[src/rtl/clock_set_ctrl.sv]
// Mode/sequencing controller for the 24h clock: button debounce, set-mode FSM,
// set strobes, alarm time/compare and blink masks. Define AUTO_REPEAT_EN for held-inc repeat.
module clock_set_ctrl #(
  parameter int DEB_CYCLES  = 20,
  parameter int ALARM_SECS  = 30,
  parameter int HOLD_CYCLES = 64,
  parameter int REP_CYCLES  = 16
) (
  input  logic       clk,
  input  logic       reset,
  input  logic       tick_1hz,
  input  logic       btn_mode,
  input  logic       btn_inc,
  input  logic [4:0] cur_hour,
  input  logic [3:0] cur_min_ones,
  input  logic [3:0] cur_min_tens,
  input  logic       cur_sec_zero,
  output logic       run_en,
  output logic       sec_clr,
  output logic       min_inc,
  output logic       hour_inc,
  output logic       disp_alarm,
  output logic [4:0] alarm_hour,
  output logic [3:0] alarm_min_ones,
  output logic [3:0] alarm_min_tens,
  output logic [5:0] blank_mask,
  output logic       alarm_en,
  output logic       alarm_out
);

  typedef enum logic [2:0] {RUN, SET_HOUR, SET_MIN, SET_ALM_HOUR, SET_ALM_MIN} state_t;

  localparam int DW = $clog2(DEB_CYCLES + 1);
  localparam logic [DW-1:0] DEB_LAST = DW'(DEB_CYCLES - 1);
  localparam int AW = $clog2(ALARM_SECS + 1);
  localparam logic [AW-1:0] ALARM_LOAD = AW'(ALARM_SECS);

  state_t        state, nxt_state;
  logic          blink, nxt_blink;
  logic [1:0]    raw, sync1, sync2, stable, press;  // bit0 = mode, bit1 = inc
  logic [DW-1:0] deb_cnt [2];
  logic          mode_evt, inc_evt, rpt_evt, alarm_hit;
  logic [AW-1:0] alarm_cnt;

  assign raw = {btn_inc, btn_mode};

  // NOTE: sequential state uses non-blocking assignments so every flop samples pre-edge values.
  always_ff @(posedge clk or negedge reset) begin
    if (!reset) begin
      sync1  <= '0;
      sync2  <= '0;
      stable <= '0;
      press  <= '0;
      for (int i = 0; i < 2; i++) deb_cnt[i] <= '0;
    end else begin
      sync1 <= raw;
      sync2 <= sync1;
      press <= '0;
      for (int i = 0; i < 2; i++) begin
        if (sync2[i] == stable[i]) begin
          deb_cnt[i] <= '0;
        end else if (deb_cnt[i] == DEB_LAST) begin
          deb_cnt[i] <= '0;
          stable[i]  <= sync2[i];
          press[i]   <= sync2[i];
        end else begin
          deb_cnt[i] <= deb_cnt[i] + 1'b1;
        end
      end
    end
  end

`ifdef AUTO_REPEAT_EN
  localparam int RW = $clog2((HOLD_CYCLES > REP_CYCLES ? HOLD_CYCLES : REP_CYCLES) + 1);
  localparam logic [RW-1:0] HOLD_LAST = RW'(HOLD_CYCLES - 1);
  localparam logic [RW-1:0] REP_LAST  = RW'(REP_CYCLES - 1);
  logic [RW-1:0] rpt_cnt;
  logic          rpt_active, rpt_hold;

  // A fresh press or any mode press restarts the hold window.
  assign rpt_hold = stable[1] && (state != RUN) && !press[0] && !press[1];
  assign rpt_evt  = rpt_hold && (rpt_cnt == (rpt_active ? REP_LAST : HOLD_LAST));

  always_ff @(posedge clk or negedge reset) begin
    if (!reset) begin
      rpt_cnt    <= '0;
      rpt_active <= 1'b0;
    end else if (!rpt_hold) begin
      rpt_cnt    <= '0;
      rpt_active <= 1'b0;
    end else if (rpt_evt) begin
      rpt_cnt    <= '0;
      rpt_active <= 1'b1;
    end else begin
      rpt_cnt <= rpt_cnt + 1'b1;
    end
  end
`else
  assign rpt_evt = 1'b0;
`endif

  // Presses while the alarm sounds only silence it; mode beats inc in the same cycle.
  assign mode_evt = press[0] && !alarm_out;
  assign inc_evt  = (press[1] || rpt_evt) && !press[0] && !alarm_out;

  // NOTE: every always_comb output gets a default first so no latch is inferred.
  always_comb begin
    nxt_state = state;
    if (mode_evt) begin
      case (state)
        RUN:          nxt_state = SET_HOUR;
        SET_HOUR:     nxt_state = SET_MIN;
        SET_MIN:      nxt_state = SET_ALM_HOUR;
        SET_ALM_HOUR: nxt_state = SET_ALM_MIN;
        default:      nxt_state = RUN;
      endcase
    end
    nxt_blink = blink;
    if (nxt_state == RUN)             nxt_blink = 1'b0;
    else if (tick_1hz && state != RUN) nxt_blink = ~blink;
  end

  always_ff @(posedge clk or negedge reset) begin
    if (!reset) begin
      state          <= RUN;
      blink          <= 1'b0;
      run_en         <= 1'b1;
      sec_clr        <= 1'b0;
      min_inc        <= 1'b0;
      hour_inc       <= 1'b0;
      disp_alarm     <= 1'b0;
      blank_mask     <= '0;
      alarm_en       <= 1'b0;
      alarm_hour     <= '0;
      alarm_min_ones <= '0;
      alarm_min_tens <= '0;
    end else begin
      state      <= nxt_state;
      blink      <= nxt_blink;
      run_en     <= !(nxt_state inside {SET_HOUR, SET_MIN});
      disp_alarm <= nxt_state inside {SET_ALM_HOUR, SET_ALM_MIN};
      sec_clr    <= mode_evt && (state == SET_MIN);
      hour_inc   <= inc_evt && (state == SET_HOUR);
      min_inc    <= inc_evt && (state == SET_MIN);
      case (nxt_state)
        SET_HOUR:     blank_mask <= {nxt_blink, nxt_blink, 4'b0000};
        SET_MIN:      blank_mask <= {2'b00, nxt_blink, nxt_blink, 2'b00};
        SET_ALM_HOUR: blank_mask <= {nxt_blink, nxt_blink, 4'b0011};
        SET_ALM_MIN:  blank_mask <= {2'b00, nxt_blink, nxt_blink, 2'b11};
        default:      blank_mask <= '0;
      endcase
      if (inc_evt) begin
        case (state)
          RUN:          alarm_en <= ~alarm_en;
          SET_ALM_HOUR: alarm_hour <= (alarm_hour == 5'd23) ? 5'd0 : alarm_hour + 5'd1;
          SET_ALM_MIN: begin
            if (alarm_min_ones == 4'd9) begin
              alarm_min_ones <= 4'd0;
              alarm_min_tens <= (alarm_min_tens == 4'd5) ? 4'd0 : alarm_min_tens + 4'd1;
            end else begin
              alarm_min_ones <= alarm_min_ones + 4'd1;
            end
          end
          default: ;
        endcase
      end
    end
  end

  assign alarm_hit = alarm_en && !(state inside {SET_HOUR, SET_MIN}) && cur_sec_zero &&
                     (cur_hour == alarm_hour) && (cur_min_ones == alarm_min_ones) &&
                     (cur_min_tens == alarm_min_tens);

  always_ff @(posedge clk or negedge reset) begin
    if (!reset) begin
      alarm_out <= 1'b0;
      alarm_cnt <= '0;
    end else if (alarm_out && (press != 2'b00)) begin
      alarm_out <= 1'b0;
      alarm_cnt <= '0;
    end else if (tick_1hz) begin
      if (alarm_out) begin
        if (alarm_cnt <= AW'(1)) begin
          alarm_out <= 1'b0;
          alarm_cnt <= '0;
        end else begin
          alarm_cnt <= alarm_cnt - 1'b1;
        end
      end else if (alarm_hit) begin
        alarm_out <= 1'b1;
        alarm_cnt <= ALARM_LOAD;
      end
    end
  end

endmodule

[config.mk]
export PLATFORM = asap7
export DESIGN_NAME = clock_set_ctrl
export DESIGN_NICKNAME = d
export VERILOG_FILES = /design/src/rtl/clock_set_ctrl.sv
export SDC_FILE = /design/constraint.sdc
export NUM_CORES = 1
export LEC_CHECK = 0
export BUFFER_PORTS_ARGS = -buffer_cell BUFx2_ASAP7_75t_R
export CAP_MARGIN = 20
export CORE_MARGIN = 2.5
export CORE_UTILIZATION = 52
export CORNER = BC
export CTS_CLUSTER_SIZE = 12
export DETAILED_ROUTE_END_ITERATION = 8
export GPL_ROUTABILITY_DRIVEN = 0
export PLACE_DENSITY = 0.78
export SLEW_MARGIN = 0
export SYNTH_ARGS = -nofsm -noshare
export SYNTH_HDL_FRONTEND = slang
export SYNTH_SLANG_ARGS = --single-unit
[constraint.sdc]
# times in ps, capacitances in fF
create_clock -name clk -period 170 [get_ports clk]
set_input_delay 0 -clock clk [delete_from_list [all_inputs] [get_ports clk]]
set_output_delay 0 -clock clk [all_outputs]
set_load 3 [all_outputs]
==> reports/results.ini, run 1 <==
[logic_synthesis]
synth_cells = 264
synth_seq_area_share = 0.4727
synth.cell_area_um2 = 39.29
syn_avg_cell_area_um2 = 0.1488
async_flop_share = 1.000
synth_cell_types = 34
ys_ff_latch = 49
synthFlopType = DFFASRHQNx1
yosys_warnings = 1

[layout]
finish.instance_area_um2 = 52.47
diodes = 0
syn_to_final_growth_pct = 33.54
num-fill-cells = 358
drive_gt1_frac = 0.4676
final_nets = 435

[cts]
clk_pin_slew_ps = 31
htree_levels = 2
cts.sinks = 49
cts_root_buf = BUFx2
clock_latency_ps = 41
numCtsBuffers = 5
cts_tree = done
clock_path_buffers = 2

[floorplanning]
core_um2 = 72.32
die_w_um = 13.69
ioPinCount = 45
fp-row-count = 31
die_area_um2 = 187.5
fp.dieH_um = 13.69
start_util = 0.5433

[sta]
hold_slack_ps = 2.021
finalMaxSlewViolations = 0
tightest_slew_ps = 102.3
min_period_ps = 177.7
setup_tns_ps = -56.03
setup_violations = 10
timing.fmax_mhz = 5628
layout_setup_ws_ps = -7.677
finalHoldViolCount = 0
rsz0062_at_grt = true
fin_crit_sh = 1.045
skew_ps = 3.849
timing.slew.headroom = 0.6802

[outcome]
violations = setup timing
status = finished, violations left

[grt]
first_global_vias = 2783
overflow = 0
grt_start_max_net_pins = 32
grt_util_all_layers = 0.05207
grt_first_pass_wirelength_um = 1314

[critical_path]
arrival_ps = 207
crit_type = register to register
endpoint_kind = register
cp-start-kind = register
worstPathMaxFanout = 6
crit_required_ps = 199

[drt]
via_per_inst = 6.073
wl_m3_um = 440
wl_m4_um = 77
m2_length_um = 258
drt_wl_total_um = 814
drtPass1Iterations = 3
ant_nets = 0
drtIter0Drc = 75
drc = 0
num_vias = 2909
wl_per_cell_um = 1.699

[place]
dp_hpwl_um = 639.2
pre_cts_slack_ps = -6.460
dpl_cell_area_um2 = 49.22
port_buffers = 44

[power]
comb_power_share = 0.338
ir_drop_uv = 5065
p_int_mw = 0.5553
switching_share = 0.3551
p_seq_frac = 0.416
powerDensity_mw_per_mm2 = 16410
clkPwrFrac = 0.246
p_total_mw = 0.8612
leakage_nw = 30.81
switching_power_mw = 0.3058

[job]
drv_cap = 0

[min_path]
worstHoldPathType = primary input to register

==> critical path, cell delays in order, from the launching register on <==
cell and delay (ps):
DFFASRHQNx1 59, NAND2x1 19, AO21x1 17, OA211x2 20
AND4x2 31, OA21x2 19
==> per-stage QoR <==
step / util / cells
after global placement: 0.6806 / 447
final: 0.7256 / 479
after global routing: 0.7256 / 479
after CTS: 0.7143 / 476
after floorplan: - / 312
after detailed placement: 0.6806 / 447
==> Yosys cell counts, types with 2 or more instances <==
| cell | n | area (um2) |
|---|---|---|
| OR4x1 | 3 | 0.3062 |
| NAND2x1 | 13 | 1.137 |
| OA22x2 | 2 | 0.2916 |
| OAI21x1 | 7 | 0.8165 |
| AND3x1 | 17 | 1.487 |
| OR5x1 | 3 | 0.3499 |
| OR2x2 | 2 | 0.1750 |
| XNOR2x2 | 12 | 1.925 |
| AOI22x1 | 3 | 0.4374 |
| INVx1 | 40 | 1.750 |
| OA211x2 | 5 | 0.5832 |
| OA21x2 | 13 | 1.327 |
| DFFASRHQNx1 | 49 | 18.57 |
| AND4x2 | 3 | 0.3499 |
| AOI21x1 | 3 | 0.3499 |
| BUFx2 | 9 | 0.6561 |
| AND2x2 | 16 | 1.400 |
| XOR2x2 | 13 | 2.085 |
| NOR2x1 | 6 | 0.5249 |
| AO32x1 | 2 | 0.2333 |
| AO21x1 | 19 | 1.662 |
| OAI22x1 | 3 | 0.4374 |
| OR3x1 | 3 | 0.2624 |
| AND4x1 | 6 | 0.6124 |
| INVx2 | 3 | 0.1750 |
==> area by class of cell <==
type / instances / area (um2) / share of cell area
inverter: 43 / 1.997 / 0.03807
tap: 62 / 1.808 / 0.03445
clock inverter: 1 / 0.07290 / 0.001389
sequential: 49 / 18.57 / 0.3540
clock buffer: 7 / 0.6124 / 0.01167
tie: 49 / 2.143 / 0.04084
timing repair buffer: 107 / 8.792 / 0.1675
multi-input combinational: 161 / 18.47 / 0.3520
==> power by group through the flow <==
| stage | clock, mW | combinational [mW] | sequential, mW |
|---|---|---|---|
| final | 0.212 | 0.291 | 0.358 |
| after global routing | 0.227 | 0.305 | 0.361 |
| after CTS | 0.214 | 0.290 | 0.357 |
| after detailed placement | 0 | 0.273 | 0.367 |
| after global placement | 0 | 0.270 | 0.366 |
| after floorplan | 0 | 0.180 | 0.371 |
==> final timing paths <==
kind | start | to | slack (ps) | cells after the start
worst max-delay path | press[0] | alarm_cnt[3] | -8 | 5
worst min-delay path | btn_inc | sync1[1] | 2 | 5
worst max register to register | press[0] | alarm_cnt[3] | -8 | 5
worst min register to register | sync1[0] | sync2[0] | 32 | 1
max in group asynchronous | reset | alarm_en | 109 | 6
min in group asynchronous | reset | run_en | 7 | 6
==> routing by layer <==
metal  share of wire  global-route usage  vias to the layer above
M4             0.095             0.01856                       40
M2              0.32             0.09711                     1561
M7                 0                   0                        -
M1                 -                   -                     1128
M6                 0                   0                        0
M3              0.54              0.1176                      180
M5             0.047             0.01722                        0
==> cells by family after synthesis <==
family	count (synthesis)	share of synthesized area
xor+xnor	26	0.1065
compound gates	59	0.1640
simple gates	76	0.1863
buf+inv	53	0.06939
other cells	1	0.001113
flops	49	0.4727
==> layout by cell type (no fill, tap or decap), types with 3 or more instances in the layout <==
master / instances
BUFx2: 65
DFFASRHQNx1: 49
TIEHIx1: 49
BUFx3: 43
INVx1: 36
AO21x1: 18
AND3x1: 17
AND2x2: 13
OA21x2: 13
NAND2x1: 13
XOR2x2: 13
XNOR2x2: 12
OAI21x1: 7
INVx2: 6
NOR2x1: 6
AND4x2: 5
OA211x2: 5
BUFx6f: 5
AND2x4: 4
AND4x1: 4
OR3x1: 3
OR5x1: 3
OR4x1: 3
OAI22x1: 3
AOI22x1: 3
AOI21x1: 3
==> repair_timing <==
item | in CTS | in global routing
resized for setup | 6 | 8
setup buffers | 6 | 3
endpoints found under the setup margin | 15 | 17
pin swaps | 8 | 8
hold buffers | 15 | 0
endpoints found under the hold margin | 38 | 0
==> registers in the layout (all words and copies together) (netlist names), 3 cells and up <==
register        cells
deb_cnt            10
alarm_cnt           5
alarm_hour          5
alarm_min_ones      4
alarm_min_tens      4
state               3
No activity file was read; power rests on OpenSTA's default activity.
==> run 2, diff against run 1 <==
Settings changed: ABC_CLOCK_PERIOD_IN_PS set to 170, SKIP_LAST_GASP set to 1.
==> run 2 against run 1 <==
The flow still finishes with violations (setup timing). First-iteration DRC count stayed put. Clock-buffer cell count stayed put. Clock skew stayed put. Critical path depth stayed put. Global-route usage stayed put. Non-clock buffer count stayed put. Register-to-register slack hardly changed. Clock power hardly changed. Sequential share of layout area stayed put. Maximum frequency stayed put. Worst setup slack stayed put. Highest routed layer unchanged.
==> reports/results.ini, run 2 (synthesis results as in run 1) <==
[outcome]
status = finished, violations left  ; unchanged
violations = setup timing  ; unchanged

[floorplanning]
fp-row-count = 31  ; unchanged
ioPinCount = 45  ; unchanged
start_util = 0.5433  ; unchanged
core_um2 = 72.32  ; unchanged
die_w_um = 13.69  ; unchanged
fp.dieH_um = 13.69  ; unchanged
die_area_um2 = 187.5  ; unchanged

[cts]
clock_latency_ps = 41  ; about the same
clk_pin_slew_ps = 31  ; about the same
cts_root_buf = BUFx2  ; unchanged
cts.sinks = 49  ; unchanged
htree_levels = 2  ; unchanged
clock_path_buffers = 2  ; unchanged
cts_tree = done  ; unchanged
numCtsBuffers = 5  ; unchanged

[drt]
num_vias = 2909  ; unchanged
drtPass1Iterations = 3  ; unchanged
ant_nets = 0  ; unchanged
wl_per_cell_um = 1.699  ; unchanged
via_per_inst = 6.073  ; unchanged
drtIter0Drc = 75  ; unchanged
drt_wl_total_um = 814  ; unchanged
drc = 0  ; unchanged

[sta]
timing.fmax_mhz = 5628  ; unchanged
finalMaxSlewViolations = 0  ; unchanged
skew_ps = 3.849  ; unchanged
rsz0062_at_grt = true  ; unchanged
layout_setup_ws_ps = -7.677  ; unchanged
finalHoldViolCount = 0  ; unchanged
timing.slew.headroom = 0.6802  ; unchanged
fin_crit_sh = 1.045  ; unchanged
hold_slack_ps = 2.021  ; unchanged
tightest_slew_ps = 102.3  ; unchanged
min_period_ps = 177.7  ; unchanged
setup_violations = 10  ; unchanged

[place]
place_inst = 447  ; unchanged
port_buffers = 44  ; unchanged
dp_hpwl_um = 639.2  ; unchanged
pre_cts_slack_ps = -6.460  ; unchanged
dpl_cell_area_um2 = 49.22  ; unchanged

[job]
drv_cap = 0  ; unchanged

[critical_path]
crit_required_ps = 199  ; about the same
endpoint_kind = register  ; unchanged
worstPathMaxFanout = 6  ; unchanged
arrival_ps = 207  ; about the same
cp-start-kind = register  ; unchanged
crit_type = register to register  ; unchanged

[grt]
grt_util_all_layers = 0.05207  ; unchanged
first_global_vias = 2783  ; unchanged
grt_start_max_net_pins = 32  ; unchanged
overflow = 0  ; unchanged
grt_first_pass_wirelength_um = 1314  ; unchanged

[min_path]
worstHoldPathType = primary input to register  ; unchanged

[layout]
reg.largest.list = deb_cnt (10), alarm_cnt (5), alarm_hour (5)  ; unchanged
drive_gt1_frac = 0.4676  ; unchanged
final_common_cell = BUFx2  ; unchanged
syn_to_final_growth_pct = 33.54  ; unchanged
finish.instance_area_um2 = 52.47  ; unchanged
largest_reg_flops = 10  ; unchanged
final_nets = 435  ; unchanged
largest_register = deb_cnt  ; unchanged
fin_cells = 479  ; unchanged
final_cell_mix = BUFx2 (65), DFFASRHQNx1 (49), TIEHIx1 (49)  ; unchanged
final_util = 0.7256  ; unchanged
diodes = 0  ; unchanged

[power]
leakage_nw = 30.81  ; unchanged
ir_drop_uv = 5065  ; unchanged
powerDensity_mw_per_mm2 = 16410  ; unchanged

## run 2: cell counts in the layout (fill, tap and decap cells not counted)
Identical to the previous run, type by type.
## run 2: final cells by class
class	instances	area, um2
multi-input cells	161	18.47
fillers	358	19.84
repair buffers	107	8.792
inverters	43	1.997
well taps	62	1.808
tie cells	49	2.143
clock inverters	1	0.07290
flip-flops and latches	49	18.57
clock buffers	7	0.6124
## run 2: power breakdown
group | leakage, nW | switching, mW | total [mW] | internal [mW]
logic | 25.2 | 0.137 | 0.291 | 0.154
registers | 5.15 | 0.0343 | 0.358 | 0.324
clock network | 0.462 | 0.134 | 0.212 | 0.0776
## run 2: worst paths after layout
path / start / endpoint / slack [ps] / cells past startpoint
worst max-delay path: press[0] / alarm_cnt[3] / -8 / 5
worst min-delay path: btn_inc / sync1[1] / 2 / 5
worst max register to register: press[0] / alarm_cnt[3] / -8 / 5
worst min register to register: sync1[0] / sync2[0] / 32 / 1
max in group asynchronous: reset / alarm_en / 109 / 6
min in group asynchronous: reset / run_en / 7 / 6
## run 2: layer usage
metal | share of wire | GRT usage | routed length, um
M2 | 0.32 | 0.09711 | 258
M4 | 0.095 | 0.01856 | 77
M6 | 0 | 0 | 0
M7 | 0 | 0 | 0
M5 | 0.047 | 0.01722 | 38
M3 | 0.54 | 0.1176 | 440
## run 2: what timing repair did
item / 4_1_cts / 5_1_grt
gates resized for setup: 6 / 8
hold buffers: 15 / 0
pin swaps: 8 / 8
hold endpoints to repair: 38 / 0
endpoints found under the setup margin: 15 / 17
setup buffers: 6 / 3
## run 2: per-stage QoR
stage	setup TNS (ps)	total power, mW
final	-56.03	0.8612
after global routing	-97.98	0.8935
after CTS	-43.39	0.8621
after detailed placement	-33.69	0.6402
after global placement	-12.63	0.6361
after floorplan	-87.52	0.5506
## run 2: critical path, stage by stage (launching register included)
cell and delay [ps]:
DFFASRHQNx1 59, NAND2x1 19, AO21x1 17, OA211x2 20
AND4x2 31, OA21x2 19
==> run 3, diff against run 2 <==
==> constraint.sdc (replaced) <==
# times in ps, capacitances in fF
create_clock -name clk -period 170 [get_ports clk]
set_input_delay 8.5 -clock clk [delete_from_list [all_inputs] [get_ports clk]]
set_output_delay 8.5 -clock clk [all_outputs]
set_load 3 [all_outputs]
==> run 3 against run 2 <==
The run still ends with setup timing unresolved. Hold slack better by 0.29 ps. Routed wire length down 2.6%. First-iteration DRC count down 29%. Global-route usage down 0.085 points. Worst setup slack worse by 4.1 ps. Non-clock buffer count down 5. Maximum frequency down 2.3%. Flip-flop and latch count unchanged. Critical path depth unchanged. Sequential power about the same. Via count down 2.0%. Clock power up 8%.
==> reports/results.ini, run 3 (synthesis results as in run 1) <==
[sta]
layout_setup_ws_ps = -11.81  ; was -7.677 ps
finalMaxSlewViolations = 0  ; unchanged
setup_tns_ps = -73.62  ; was -56.03 ps
hold_slack_ps = 2.309  ; was 2.021 ps
rsz0062_at_grt = true  ; unchanged
finalHoldViolCount = 0  ; unchanged
timing.slew.headroom = 0.8291  ; was 0.6802
fin_crit_sh = 1.069  ; was 1.045
min_period_ps = 181.8  ; was 177.7 ps
tightest_slew_ps = 54.69  ; was 102.3 ps
setup_violations = 11  ; was 10
timing.fmax_mhz = 5500  ; was 5628 MHz
skew_ps = 4.714  ; was 3.849 ps

[min_path]
min_to = blink  ; was sync1[1]
worstHoldPathType = primary input to register  ; unchanged
whs_path_depth = 3  ; was 5
hold_start = tick_1hz  ; was btn_inc

[power]
comb_power_share = 0.332  ; was 0.338
p_seq_frac = 0.408  ; was 0.416
powerDensity_mw_per_mm2 = 16850  ; was 16410 mW/mm2
ir_drop_uv = 4649  ; was 5065 uV
leakage_nw = 29.97  ; was 30.81 nW
p_int_mw = 0.5547  ; was 0.5553 mW
p_total_mw = 0.8772  ; was 0.8612 mW
clkPwrFrac = 0.260  ; was 0.246
switching_share = 0.3676  ; was 0.3551
switching_power_mw = 0.3225  ; was 0.3058 mW

[cts]
htree_levels = 2  ; unchanged
clk_pin_slew_ps = 34  ; was 31 ps
clock_path_buffers = 2  ; unchanged
cts_tree = done  ; unchanged
clock_latency_ps = 43  ; was 41 ps
cts_root_buf = BUFx2  ; unchanged
numCtsBuffers = 5  ; unchanged
cts.sinks = 49  ; unchanged

[critical_path]
r2r_setup_slack_ps = -12  ; was -8 ps
crit_type = register to register  ; unchanged
crit_required_ps = 202  ; was 199 ps
worst_r2r_path_depth = 5  ; unchanged
worstPathMaxFanout = 5  ; was 6
r2r-end = alarm_min_tens[3]  ; was alarm_cnt[3]
arrival_ps = 214  ; was 207 ps
slowest_stage = DFFASRHQNx1  ; unchanged
cp-start-kind = register  ; unchanged
critPathMaxStageDelay_ps = 56  ; was 59 ps
path_cells = AND2x4 > AND5x2 > AND4x2 > AND3x1 > XNOR2x1  ; was NAND2x1 > AO21x1 > OA211x2 > AND4x2 > OA21x2
endpoint_kind = register  ; unchanged
timing.rr.start = state[0]  ; was press[0]

[floorplanning]
core_um2 = 72.32  ; unchanged
fp.dieH_um = 13.69  ; unchanged
die_w_um = 13.69  ; unchanged
ioPinCount = 45  ; unchanged
fp-row-count = 31  ; unchanged
start_util = 0.5433  ; unchanged
die_area_um2 = 187.5  ; unchanged

[layout]
finish.instance_area_um2 = 52.05  ; was 52.47 um2
drive_gt1_frac = 0.4636  ; was 0.4676
final_nets = 430  ; was 435
reg.largest.list = deb_cnt (10), alarm_cnt (5), alarm_hour (5)  ; unchanged
final_common_cell = BUFx2  ; unchanged
largest_register = deb_cnt  ; unchanged
final_cell_mix = BUFx2 (61), DFFASRHQNx1 (49), TIEHIx1 (49)  ; was BUFx2 (65), DFFASRHQNx1 (49), TIEHIx1 (49)
syn_to_final_growth_pct = 32.47  ; was 33.54%
final_util = 0.7198  ; was 0.7256
largest_reg_flops = 10  ; unchanged
fin_cells = 474  ; was 479
diodes = 0  ; unchanged

[job]
drv_cap = 0  ; unchanged

[place]
pre_cts_slack_ps = -4.989  ; was -6.460 ps
dpl_cell_area_um2 = 49.22  ; unchanged
dp_hpwl_um = 624.6  ; was 639.2 um
port_buffers = 44  ; unchanged
place_inst = 447  ; unchanged

[grt]
grt_start_max_net_pins = 35  ; was 32
overflow = 0  ; unchanged
first_global_vias = 2710  ; was 2783
grt_util_all_layers = 0.05122  ; was 0.05207
grt_first_pass_wirelength_um = 1304  ; was 1314 um

[drt]
drt_wl_total_um = 793  ; was 814 um
num_vias = 2852  ; was 2909
drtIter0Drc = 53  ; was 75
ant_nets = 0  ; unchanged
drc = 0  ; unchanged
drtPass1Iterations = 4  ; was 3
wl_per_cell_um = 1.673  ; was 1.699 um
via_per_inst = 6.017  ; was 6.073

[outcome]
status = finished, violations left  ; unchanged
violations = setup timing  ; unchanged

-- run 3: cell count changes in the layout (fill, tap and decap cells not counted), sizes merged --
cell,before,now
BUF,114,108
INV,44,45
-- run 3: repair_timing --
action / CTS / global route
pin swaps: 9 / 12
hold endpoints to repair: 21 / 0
hold buffers: 12 / 0
gates resized for setup: 8 / 4
setup buffers: 6 / 1
endpoints found under the setup margin: 16 / 20
cloned: 0 / 0
-- run 3: worst max-delay path: cells and delay by family, from the launching register on --
family | cells | cell delay [ps]
AND/OR/NAND/NOR | 4 | 98
flip-flops | 1 | 56
XOR/XNOR | 1 | 16
-- run 3: worst max path at each step --
stage	from	endpoint	slack [ps]	depth (start not counted)
floorplan	state[1]	alarm_min_tens[3]	-18	6
global placement	state[0]	alarm_cnt[3]	-3	5
detailed placement	press[0]	alarm_cnt[2]	-5	6
CTS	alarm_out	alarm_min_tens[3]	-8	4
global route	press[0]	alarm_cnt[1]	-17	5
finish	state[0]	alarm_min_tens[3]	-12	5
-- run 3: power groups by stage --
stage,logic (mW),registers [mW],clock network [mW]
floorplan,0.180,0.371,0
global placement,0.270,0.366,0
detailed placement,0.273,0.367,0
CTS,0.288,0.358,0.228
global route,0.304,0.360,0.242
finish,0.292,0.358,0.228
-- run 3: final cells by class --
class	instances	area, um2
tie	49	2.143
timing repair buffer	102	8.311
fill	385	20.27
multi-input combinational	161	18.47
tap	62	1.808
inverter	43	1.997
sequential	49	18.57
clock inverter	2	0.2041
clock buffer	6	0.5395
-- run 3: per-layer routing --
| metal | share of wire | wire length, um | vias up | global-route usage |
|---|---|---|---|---|
| M4 | 0.092 | 73 | 38 | 0.02000 |
| M3 | 0.54 | 430 | 174 | 0.1135 |
| M2 | 0.33 | 258 | 1523 | 0.09742 |
| M7 | 0 | 0 | - | 0 |
| M5 | 0.039 | 31 | 0 | 0.01596 |
| M6 | 0 | 0 | 0 | 0 |
| M1 | - | - | 1117 | - |
